[src/rtl/hazard_ctrl_pkg.sv]
// hazard_ctrl_pkg: shared state encoding, stall bit positions and pipeline stage indices
package hazard_ctrl_pkg;
  typedef enum logic [2:0] {
    RUN      = 3'd0,
    HAZARD   = 3'd1,
    MEM_WAIT = 3'd2,
    FLUSH    = 3'd3,
    SLEEP    = 3'd4
  } state_t;
  localparam int STALL_RAW   = 0;
  localparam int STALL_LOAD  = 1;
  localparam int STALL_MEM   = 2;
  localparam int STALL_SLP   = 3;
  localparam int STALL_FLUSH = 4;
  localparam int EX = 0;
  localparam int MA = 1;
  localparam int WB = 2;
endpackage

[src/rtl/hazard_detect.sv]
// hazard_detect: combinational RAW/load-use comparator of decode sources against in-flight destinations
module hazard_detect
  import hazard_ctrl_pkg::*;
(
  input  logic            dec_valid,
  input  logic [2:0]      dec_src_a,
  input  logic [2:0]      dec_src_b,
  input  logic            dec_src_a_used,
  input  logic            dec_src_b_used,
  input  logic [2:0][2:0] pipe_dst,
  input  logic [2:0]      pipe_wr,
  input  logic [2:0]      pipe_is_load,
  output logic            raw,
  output logic            load
);
  logic [2:0] match;
  logic any_match;
  logic load_match;
  always_comb begin
    match[EX] = pipe_wr[EX] && ((dec_src_a_used && dec_src_a == pipe_dst[EX]) || (dec_src_b_used && dec_src_b == pipe_dst[EX]));
    match[MA] = pipe_wr[MA] && ((dec_src_a_used && dec_src_a == pipe_dst[MA]) || (dec_src_b_used && dec_src_b == pipe_dst[MA]));
    match[WB] = pipe_wr[WB] && ((dec_src_a_used && dec_src_a == pipe_dst[WB]) || (dec_src_b_used && dec_src_b == pipe_dst[WB]));
    any_match = dec_valid && |match;
    load_match = |(match & pipe_is_load);
    load = any_match && load_match;
    raw = any_match && !load_match;
  end
endmodule

[src/rtl/hazard_controller.sv]
// hazard_controller: pipeline stall/clear/fetch sequencing FSM; HAZARD_STATS_EN adds stall and flush statistics counters
module hazard_controller
  import hazard_ctrl_pkg::*;
#(
  parameter int FLUSH_CYCLES = 2,
  parameter int MEM_TIMEOUT  = 15
) (
  input  logic            clk,
  input  logic            reset_n,
  input  logic            dec_valid,
  input  logic [2:0]      dec_src_a,
  input  logic [2:0]      dec_src_b,
  input  logic            dec_src_a_used,
  input  logic            dec_src_b_used,
  input  logic            dec_is_slp,
  input  logic [2:0][2:0] pipe_dst,
  input  logic [2:0]      pipe_wr,
  input  logic [2:0]      pipe_is_load,
  input  logic            mem_req,
  input  logic            mem_ack,
  input  logic            branch_fail,
  input  logic            wake,
  output logic [7:0]      stall_o,
  output logic            clear_o,
  output logic            fetch_en_o,
  output logic [2:0]      state_o,
  output logic            mem_err_o,
  output logic [15:0]     stall_cycles_o,
  output logic [15:0]     flush_count_o
);
  localparam logic [3:0] FL = 4'(FLUSH_CYCLES - 1);
  localparam logic [7:0] TM = 8'(MEM_TIMEOUT - 1);
  state_t state, nxt;
  logic [3:0] fcnt, fcnt_n;
  logic [7:0] tcnt, tcnt_n;
  logic pend, pend_n, err_n, fl_entry, raw, load, active;
  hazard_detect u_detect (
    .dec_valid      (dec_valid),
    .dec_src_a      (dec_src_a),
    .dec_src_b      (dec_src_b),
    .dec_src_a_used (dec_src_a_used),
    .dec_src_b_used (dec_src_b_used),
    .pipe_dst       (pipe_dst),
    .pipe_wr        (pipe_wr),
    .pipe_is_load   (pipe_is_load),
    .raw            (raw),
    .load           (load)
  );
  always_comb begin
    nxt = state;
    err_n = 1'b0;
    case (state)
      RUN, HAZARD: nxt = branch_fail ? FLUSH : (mem_req && !mem_ack) ? MEM_WAIT : (raw || load) ? HAZARD : (dec_valid && dec_is_slp) ? SLEEP : RUN;
      MEM_WAIT: begin
        err_n = !mem_ack && tcnt == TM;
        nxt = (mem_ack || err_n) ? ((pend || branch_fail) ? FLUSH : RUN) : MEM_WAIT;
      end
      FLUSH: nxt = (branch_fail || fcnt != 4'd0) ? FLUSH : RUN;
      SLEEP: nxt = branch_fail ? FLUSH : wake ? RUN : SLEEP;
      default: nxt = RUN;
    endcase
    fl_entry = nxt == FLUSH && (state != FLUSH || branch_fail);
    fcnt_n = fl_entry ? FL : fcnt - 4'(fcnt != 4'd0);
    tcnt_n = (state == MEM_WAIT && nxt == MEM_WAIT) ? tcnt + 8'd1 : 8'd0;
    pend_n = state == MEM_WAIT && nxt == MEM_WAIT && (pend || branch_fail);
    active = state == RUN || state == HAZARD;
    stall_o = 8'd0;
    stall_o[STALL_RAW] = raw && active;
    stall_o[STALL_LOAD] = load && active;
    stall_o[STALL_MEM] = state == MEM_WAIT;
    stall_o[STALL_SLP] = state == SLEEP;
    stall_o[STALL_FLUSH] = state == FLUSH;
  end
  always_ff @(posedge clk or negedge reset_n) begin
    if (!reset_n) begin
      state <= RUN;
      fcnt <= 4'd0;
      tcnt <= 8'd0;
      pend <= 1'b0;
      mem_err_o <= 1'b0;
    end else begin
      state <= nxt;
      fcnt <= fcnt_n;
      tcnt <= tcnt_n;
      pend <= pend_n;
      mem_err_o <= err_n;
    end
  end
  assign clear_o = state == FLUSH;
  assign fetch_en_o = ~|stall_o;
  assign state_o = state;
`ifdef HAZARD_STATS_EN
  logic [15:0] stall_cycles, flush_count;
  always_ff @(posedge clk or negedge reset_n) begin
    if (!reset_n) begin
      stall_cycles <= 16'd0;
      flush_count <= 16'd0;
    end else begin
      stall_cycles <= (|stall_o && stall_cycles != 16'hFFFF) ? stall_cycles + 16'd1 : stall_cycles;
      flush_count <= (fl_entry && flush_count != 16'hFFFF) ? flush_count + 16'd1 : flush_count;
    end
  end
  assign stall_cycles_o = stall_cycles;
  assign flush_count_o = flush_count;
`else
  assign stall_cycles_o = 16'd0;
  assign flush_count_o = 16'd0;
`endif
endmodule

[config.mk]
export PLATFORM = ihp-sg13g2
export DESIGN_NAME = hazard_controller
export DESIGN_NICKNAME = d
export VERILOG_FILES = /design/src/rtl/hazard_ctrl_pkg.sv /design/src/rtl/hazard_detect.sv /design/src/rtl/hazard_controller.sv
export SDC_FILE = /design/constraint.sdc
export NUM_CORES = 1
export LEC_CHECK = 0
export ABC_AREA = 1
export BUFFER_PORTS_ARGS = -buffer_cell sg13g2_buf_2
export CAP_MARGIN = 20
export CELL_PAD_IN_SITES_DETAIL_PLACEMENT = 0
export CELL_PAD_IN_SITES_GLOBAL_PLACEMENT = 1
export CORE_MARGIN = 20
export CORE_UTILIZATION = 34
export CTS_CLUSTER_SIZE = 6
export DETAILED_ROUTE_END_ITERATION = 12
export PLACE_DENSITY = 0.93
export SYNTH_ARGS = -nofsm -noshare
export SYNTH_HDL_FRONTEND = slang
export SYNTH_SLANG_ARGS = --single-unit
[constraint.sdc]
create_clock -name clk -period 1.25 [get_ports clk]
set_clock_uncertainty 0.1 [all_clocks]
set_input_delay 0.0625 -clock clk [delete_from_list [all_inputs] [get_ports clk]]
set_output_delay 0.0625 -clock clk [all_outputs]
set_load 0.05 [all_outputs]
==> reports/metrics.cfg, run 1 <==
[setup_path]
r2r_endpoint = tcnt[7]
worst_setup_path_end_kind = flop
rr_worst_depth = 7
critical-path-max-stage-delay_ps = 360
r2r_slack_ps = 130
critical-path-slowest-cell = dlygate4sd3_1
critical_setup_path_kind = primary input to flop
crit_chain = dlygate4sd3_1 -> buf_2 -> inv_2 -> nand4_1 -> o21ai_1 -> nand2b_2 -> buf_2 -> nor2_1
worst_setup_path_start_kind = primary input
critPathMaxFanout = 8
cp_most_frequent_cell = buf_2
crit_required_ps = 1220
critical_path.reg2reg.startpoint = tcnt[2]
worst-endpoint-arrival_ps = 1130

[pwr]
seqPwrFrac_pct = 46.3
power-per-cell-area_nw_per_um2 = 651
internal_power_uw = 1210
power_uw = 1920
power.static_leakage_uw = 0.236
pwr-share-clk_pct = 14.6
power_switching_share_pct = 37.0
comb_power_share_pct = 39.1
netSwitchingPower_uw = 711
peakVddDrop_uv = 5160

[synthesis]
netlist_instances = 195
synth_seq_cells = 17
synth-seq-area-share_pct = 35.0
yosysWarningCount = 1
postSynthAreaPerCell_sq_um = 12.2
post_synth_num_cell_types = 24
synth.cell_area_sq_um = 2380

[drt]
dr.first_iter.drc_count = 37
ant_nets = 0
drcViolationCount = 0
drt-wirelength-per-cell_um = 19.8
routed_wl_um = 4980
firstDrtPassIters = 4
vias_per_cell = 4.56
num_vias = 1149

[cells_and_area]
layout_common_cells = buf_2, tielo, nor2_1, nand2_1, inv_1
fin_cells = 252
fin_util_pct = 44.8
num-nets-final = 282
drive_gt1_share_pct = 29.0
multi_input_area_sq_um = 1140
most_common_cell_after_layout_fill_and_taps_aside = buf_2
fill_cells = 433
seqCellArea_sq_um = 838
num_antenna_cells = 0
post-route-cell-area_sq_um = 2950
layout_stage_area_growth_over_the_synthesis_result_pct = 24.1

[status]
result_of_the_run = finished clean

[clock_tree]
cts-htree-levels = 2
cts_root_buf = buf_4
tritoncts.num_buffers = 5
number_of_buffers_between_clock_root_and_the_deepest_sink = 2
clock_sink_count = 17
worst_skew_pair.late_latency_ps = 180
cts_tree = done
clk_pin_slew_ps = 40

[flow_run]
maxCapViolCount = 0

[floorplanning]
n_tap_cell = 0
die_area_sq_um = 15300
core_box_area_sq_um = 6590
ios = 77
die_height_um = 124
die_w_um = 124
initial_utilization_pct = 36.1
placementRows = 21

[worst_hold_path]
worst_hold_path_class = primary input to flop
holdPathStages = 4
hp-start = branch_fail
worst_hold_path.endpoint = state_o[2]

[sta]
timing.final.hold_violations = 0
period_needed_ps = 1160
worst_slew_pin_slew_ps = 232
postLayoutSetupSlackWorst_ps = 87.2
rsz0062_at_grt = false
max_freq_mhz = 860
max_slew_violation_count = 0
drv_fanout = 0
setup_viol = 0
timing.final.crit_share_pct = 93.0
worst_slew_margin_rel_pct = 90.7

[placed_design]
detailed_place.area_sq_um = 2780
post-dp-hpwl_um = 4420
post-place-cells = 238
place_worst_setup_slack_ps = 147
place.port_buffers = 41
place.gp.congestion = 0.562

[global_route]
gr-total-overflow = 0
grt_first_pass_wirelength_um = 7660
globalRouteTotalUtil_pct = 4.58
vias_in_the_first_global_route = 1271
number_of_antenna_violations_at_the_first_check_in_global_routing = 0
grt_max_degree = 9

synthesized netlist by cell type:
library cell	instances	share of area, %
nand3b_1	1	0.53
tielo	1	0.30
o21ai_1	5	1.9
and2_1	1	0.38
a21oi_1	3	1.1
nor2b_2	2	1.1
xor2_1	17	10
nor3_2	2	1.4
dfrbpq_1	17	35
inv_2	4	1.2
inv_4	2	0.91
nand2_1	24	7.3
nand4_1	3	1.4
inv_1	17	3.9
nor2_2	7	3.2
nor2_1	27	8.2
nor3_1	8	3.0
nand2_2	3	1.4
nor2b_1	1	0.38
nand2b_2	1	0.61
a21oi_2	1	0.61
nand3_1	11	4.2
xnor2_1	1	0.61
buf_1	36	11
state kept, by name, summed over array words and instances, names as in the netlist:
register / cells
pend: 1
fcnt: 4
tcnt: 8
state_o: 3
mem_err_o: 1
power by group through the flow:
stage	combinational [uW]	sequential (uW)	clock [uW]
6_report	752	891	280
5_1_grt	808	901	312
4_1_cts	754	892	288
3_5_place_dp	745	899	0
3_3_place_gp	742	899	0
2_1_floorplan	517	945	0
critical path, delay by kind of cell:
kind	cells	cell delay, ps
compound gates	1	170
simple gates	3	310
buf+inv	4	600
how the worst max path moves through the flow:
stage,start,to,cells after the start
after floorplan,state_o[1],fcnt[2],9
after global placement,dec_src_b[2],stall_o[0],10
after detailed placement,tcnt[2],tcnt[5],7
after CTS,mem_ack,tcnt[5],8
after global routing,mem_ack,tcnt[7],8
final,mem_ack,tcnt[7],8
layer usage:
metal | GRT usage [%] | wire length, um | up-vias
Metal2 | 10.9 | 2780 | 484
Metal4 | 0 | 21 | 0
Metal3 | 7.74 | 2180 | 8
Metal1 | - | - | 657
Metal5 | 0 | 0 | -
area by class of cell:
cell class	count	area share [%]
Clock buffer	5	2.46
Clock inverter	3	0.553
Inverter	23	4.91
Multi-Input combinational cell	118	38.5
Sequential cell	17	28.4
Tie cell	35	8.60
Timing Repair Buffer	51	16.6
logic make-up after synthesis:
| family | Yosys count | share of synthesized area [%] |
|---|---|---|
| XOR/XNOR | 18 | 11.0 |
| flip-flops | 17 | 35.0 |
| other | 1 | 0.305 |
| AO/OA/AOI/OAI | 9 | 3.66 |
| buffers and inverters | 59 | 17.0 |
| AND/OR/NAND/NOR | 91 | 33.1 |
metrics by stage:
| step | setup TNS (ps) | hold WS, ps |
|---|---|---|
| 2_1_floorplan | -267 | 59.5 |
| 3_3_place_gp | 0 | 139 |
| 3_5_place_dp | 0 | 138 |
| 4_1_cts | 0 | 40.5 |
| 5_1_grt | 0 | 61.7 |
| 6_report | 0 | 49.7 |
repair_timing:
action                                  CTS  global route
setup buffers                             0             1
hold buffers                              5             0
endpoints found under the setup margin    0             6
resized for setup                         0             0
endpoints found under the hold margin     4             0
No activity file was read; power rests on OpenSTA's default activity.
==> run 2: changes to the inputs <==
--- a/config.mk
+++ b/config.mk
@@ -14,7 +14,7 @@
 export CORE_UTILIZATION = 34
 export CTS_CLUSTER_SIZE = 6
 export DETAILED_ROUTE_END_ITERATION = 12
-export PLACE_DENSITY = 0.93
+export PLACE_DENSITY = 0.81
 export SYNTH_ARGS = -nofsm -noshare
 export SYNTH_HDL_FRONTEND = slang
 export SYNTH_SLANG_ARGS = --single-unit
==> run 2 against run 1 <==
Final area grew 0.55%. Register-to-register slack worse by 40 ps. First-iteration DRC count increased by 16%. Sequential share of layout area fell by 0.16 points. Core utilization rose by 0.25 points. Via count decreased by 2.4%.
==> reports/metrics.cfg, run 2 (synthesis gave the netlist of run 1 again) <==
[setup_path]
worst_setup_path_start_kind = flop
worst-endpoint-arrival_ps = 1130
worst_setup_path_end_kind = flop
crit_chain = inv_4 -> nor2_2 -> nand4_1 -> o21ai_1 -> nand2_1 -> nand3_1 -> nand2_2 -> inv_2 -> a21oi_2
critical_setup_path_kind = flop to flop
crit_required_ps = 1220
critPathMaxFanout = 3
critical-path-slowest-cell = dfrbpq_1
critical-path-max-stage-delay_ps = 210

[clock_tree]
tritoncts.num_buffers = 5
clock_sink_count = 17
cts_root_buf = buf_4
worst_skew_pair.late_latency_ps = 180
cts-htree-levels = 2
clk_pin_slew_ps = 40
number_of_buffers_between_clock_root_and_the_deepest_sink = 2
cts_tree = done

[global_route]
grt_max_degree = 8
grt_first_pass_wirelength_um = 8030
number_of_antenna_violations_at_the_first_check_in_global_routing = 0
gr-total-overflow = 0
globalRouteTotalUtil_pct = 4.74
vias_in_the_first_global_route = 1272

[sta]
max_freq_mhz = 860
setup_viol = 0
drv_fanout = 0
period_needed_ps = 1160
max_slew_violation_count = 0
worst_slew_margin_rel_pct = 92.0
rsz0062_at_grt = false
timing.final.crit_share_pct = 93.1
worst_slew_pin_slew_ps = 200
setup-tns-final_ps = 0
timing.final.hold_violations = 0

[placed_design]
post-dp-hpwl_um = 4450
place.gp.congestion = 0.570
place.port_buffers = 41

[cells_and_area]
drive_gt1_share_pct = 28.3
num_antenna_cells = 0
largest_register_ffs = 8
multi_input_area_sq_um = 1140
layout_common_cells = buf_2, tielo, nor2_1, nand2_1, inv_1
layout_stage_area_growth_over_the_synthesis_result_pct = 24.8
seqCellArea_sq_um = 838
most_common_cell_after_layout_fill_and_taps_aside = buf_2
fill_cells = 430
largest_register = tcnt
num-nets-final = 284

[floorplanning]
core_box_area_sq_um = 6590
die_w_um = 124
die_height_um = 124
placementRows = 21
n_tap_cell = 0
ios = 77
initial_utilization_pct = 36.1
die_area_sq_um = 15300

[worst_hold_path]
worst_hold_path_class = primary input to flop

[drt]
wl_metal4_um = 13
firstDrtPassIters = 4
routed_wl_um = 5140
routed-wl-metal3_um = 2280
drcViolationCount = 0
dr.first_iter.drc_count = 43
vias_per_cell = 4.41
drt-wirelength-per-cell_um = 20.2
route.layer.metal2.wl_um = 2840
num_vias = 1121
ant_nets = 0

[status]
result_of_the_run = finished clean

[pwr]
power-per-cell-area_nw_per_um2 = 654
peakVddDrop_uv = 2340
power_uw = 1940
power.static_leakage_uw = 0.236

[flow_run]
maxCapViolCount = 0

-- run 2: changes by cell type in the layout (fill, tap and decap cells not counted) --
cell	delta
buf_1	+3
buf_2	-1
inv_2	-1
inv_4	+1
-- run 2: metrics by stage --
step                hold slack [ps]  utilization (%)  setup slack [ps]  cell area (sq um)  cells
floorplan                      59.5                -             -76.3               2630    229
global placement                155             42.1               164               2770    238
detailed placement              157             42.1               127               2770    238
CTS                            46.4             44.7              25.6               2940    251
global route                   57.1             45.1              28.8               2970    254
finish                         43.1             45.1              86.8               2970    254
-- run 2: repair_timing --
action | CTS | global route
gates resized for setup | 0 | 2
hold buffers | 5 | 0
endpoints found under the setup margin | 0 | 8
setup buffers | 0 | 4
endpoints found under the hold margin | 7 | 0
-- run 2: final timing paths --
check	start	to	slack (ps)	cells after the start
worst max-delay path	tcnt[2]	fcnt[2]	90	9
worst min-delay path	mem_req	state_o[0]	40	4
worst max register to register	tcnt[2]	fcnt[2]	90	9
worst min register to register	fcnt[3]	fcnt[3]	190	2
max in group asynchronous	reset_n	tcnt[5]	430	3
min in group asynchronous	reset_n	fcnt[3]	350	2
-- run 2: routing by layer --
| metal | up-vias | track usage, % | share of wire [%] |
|---|---|---|---|
| Metal2 | 454 | 11.6 | 55 |
| Metal4 | 0 | 0 | 0.25 |
| Metal5 | - | 0 | 0 |
| Metal3 | 6 | 7.79 | 44 |
| Metal1 | 661 | - | - |
-- run 2: report_power, final --
group	internal, uW	switching (uW)
Clock	154	126
Sequential	840	49.8
Combinational	231	542
-- run 2: final cells by class --
type	count	area share, %
flip-flops and latches	17	28.2
tie cells	35	8.55
multi-input cells	118	38.2
clock inverters	3	0.550
inverters	23	5.01
clock buffers	5	2.44
repair buffers	53	17.0
-- run 2: critical path: cells and delay by family, from the launching register on --
| family | cells | cell delay (ps) |
|---|---|---|
| DFF | 1 | 210 |
| AOI/OAI and AO/OA | 2 | 220 |
| buffers and inverters | 2 | 90 |
| and+or+nand+nor | 5 | 440 |
==> run 3: changes to the inputs <==
--- a/config.mk
+++ b/config.mk
@@ -6,7 +6,7 @@
 export NUM_CORES = 1
 export LEC_CHECK = 0
 export ABC_AREA = 1
-export BUFFER_PORTS_ARGS = -buffer_cell sg13g2_buf_2
+export BUFFER_PORTS_ARGS = -buffer_cell sg13g2_buf_4
 export CAP_MARGIN = 20
 export CELL_PAD_IN_SITES_DETAIL_PLACEMENT = 0
 export CELL_PAD_IN_SITES_GLOBAL_PLACEMENT = 1
==> run 3 against run 2 <==
Total power grew 2.9%. Worst setup slack gained 72 ps. Routed wire length grew 0.72%. Non-clock buffer count shrank 4. Via count shrank 1.8%. Clock power grew 2%. Clock-buffer cell count is the same.
==> reports/metrics.cfg, run 3 (synthesis gave the netlist of run 1 again) <==
[worst_hold_path]
worst_hold_path_class = primary input to flop

[clock_tree]
clk_pin_slew_ps = 40
postCtsHoldBufs = 4
clock_sink_count = 17
number_of_buffers_between_clock_root_and_the_deepest_sink = 2
worst_skew_pair.late_latency_ps = 190
cts_repair_resized_insts = 0
cts_root_buf = buf_4
cts_tree = done
cts-htree-levels = 2
tritoncts.num_buffers = 5
cts.repair_timing.setup_buffer_count = 0

[setup_path]
worst_setup_path_end_kind = flop
critical_setup_path_kind = flop to flop
critPathMaxFanout = 4
worst_setup_path_start_kind = flop
crit_required_ps = 1220
worst-endpoint-arrival_ps = 1060

[sta]
fin_worst_hold_slack_ps = 11.0
rsz0062_at_grt = false
drv_fanout = 0
max_freq_mhz = 916
timing.final.crit_share_pct = 87.3
worst_slew_pin_slew_ps = 247
period_needed_ps = 1090
worst_slew_margin_rel_pct = 90.1
max_slew_violation_count = 0
timing.final.hold_violations = 0
setup_viol = 0

[floorplanning]
core_box_area_sq_um = 6590
die_height_um = 124
n_tap_cell = 0
die_w_um = 124
initial_utilization_pct = 36.1
ios = 77
placementRows = 21
die_area_sq_um = 15300

[placed_design]
post-dp-hpwl_um = 4580
place.gp.congestion = 0.581
place.port_buffers = 41
detailed_place.area_sq_um = 3000

[pwr]
power-per-cell-area_nw_per_um2 = 633
power.static_leakage_uw = 0.229
peakVddDrop_uv = 3840
power_uw = 2000

[drt]
routed-wl-metal3_um = 2320
dr.first_iter.drc_count = 45
firstDrtPassIters = 4
routed_wl_um = 5170
num_vias = 1101
ant_nets = 0
wl_metal4_um = 35
route.top_layer_used = Metal4
vias_per_cell = 4.40
route.layer.metal2.wl_um = 2820
drt-wirelength-per-cell_um = 20.7
drcViolationCount = 0

[cells_and_area]
most_common_cell_after_layout_fill_and_taps_aside = buf_4
largest_register_ffs = 8
num_antenna_cells = 0
layout_stage_area_growth_over_the_synthesis_result_pct = 32.7
largest_register = tcnt
layout_common_cells = buf_4, tielo, nor2_1, nand2_1, inv_1
num-nets-final = 280
fill_cells = 423
drive_gt1_share_pct = 29.2
post-route-cell-area_sq_um = 3160

[global_route]
globalRouteTotalUtil_pct = 5.04
vias_in_the_first_global_route = 1313
number_of_antenna_violations_at_the_first_check_in_global_routing = 0
gr-total-overflow = 0
grt_first_pass_wirelength_um = 8410
grt_max_degree = 9

[status]
result_of_the_run = finished clean

[flow_run]
maxCapViolCount = 0

[run 3: cell count changes in the layout (fill, tap and decap cells not counted), sizes merged]
cell / delta
dlygate4sd3: -1
buf: -3
[run 3: path summary, 6_finish.rpt]
kind	cells after the start	from	slack, ps	to
max in group asynchronous	3	reset_n	420	tcnt[0]
hold / removal	4	mem_ack	10	mem_err_o
hold reg to reg	2	fcnt[3]	190	fcnt[3]
min in group asynchronous	2	reset_n	320	state_o[1]
setup reg to reg	9	state_o[2]	160	fcnt[2]
setup / recovery	9	state_o[2]	160	fcnt[2]
[run 3: per-layer routing]
| layer | vias up | global-route usage (%) |
|---|---|---|
| Metal2 | 440 | 12.4 |
| Metal1 | 657 | - |
| Metal5 | - | 0 |
| Metal3 | 4 | 8.27 |
| Metal4 | 0 | 0 |
[run 3: metrics by stage]
stage / util (%) / std cells / TNS, ps / setup WS, ps
after floorplan: - / 229 / -267 / -76.3
after global placement: 45.6 / 238 / 0 / 158
after detailed placement: 45.6 / 238 / 0 / 165
after CTS: 47.9 / 250 / 0 / 143
after global routing: 47.9 / 250 / 0 / 11.7
final: 47.9 / 250 / 0 / 159
[run 3: cell type report]
cell class | instances | area, sq um | share of cell area, %
inverter | 23 | 145 | 4.60
timing repair buffer | 49 | 697 | 22.1
tie | 35 | 254 | 8.04
multi-input combinational | 118 | 1140 | 36.0
clock inverter | 3 | 16.3 | 0.517
sequential | 17 | 838 | 26.5
clock buffer | 5 | 72.6 | 2.30
[run 3: worst max-delay path: stages, from the launching register on]
cell and delay [ps]:
dfrbpq_2 220, inv_4 40, nand3_1 60, inv_2 60, o21ai_1 90, nor2b_2 130, nand3_1 120, nand2_2 70
inv_2 40, a21oi_2 50
[run 3: where the power goes]
part	internal, uW	switching, uW
clock	154	131
sequential	840	51.0
combinational	284	539
total	1280	721
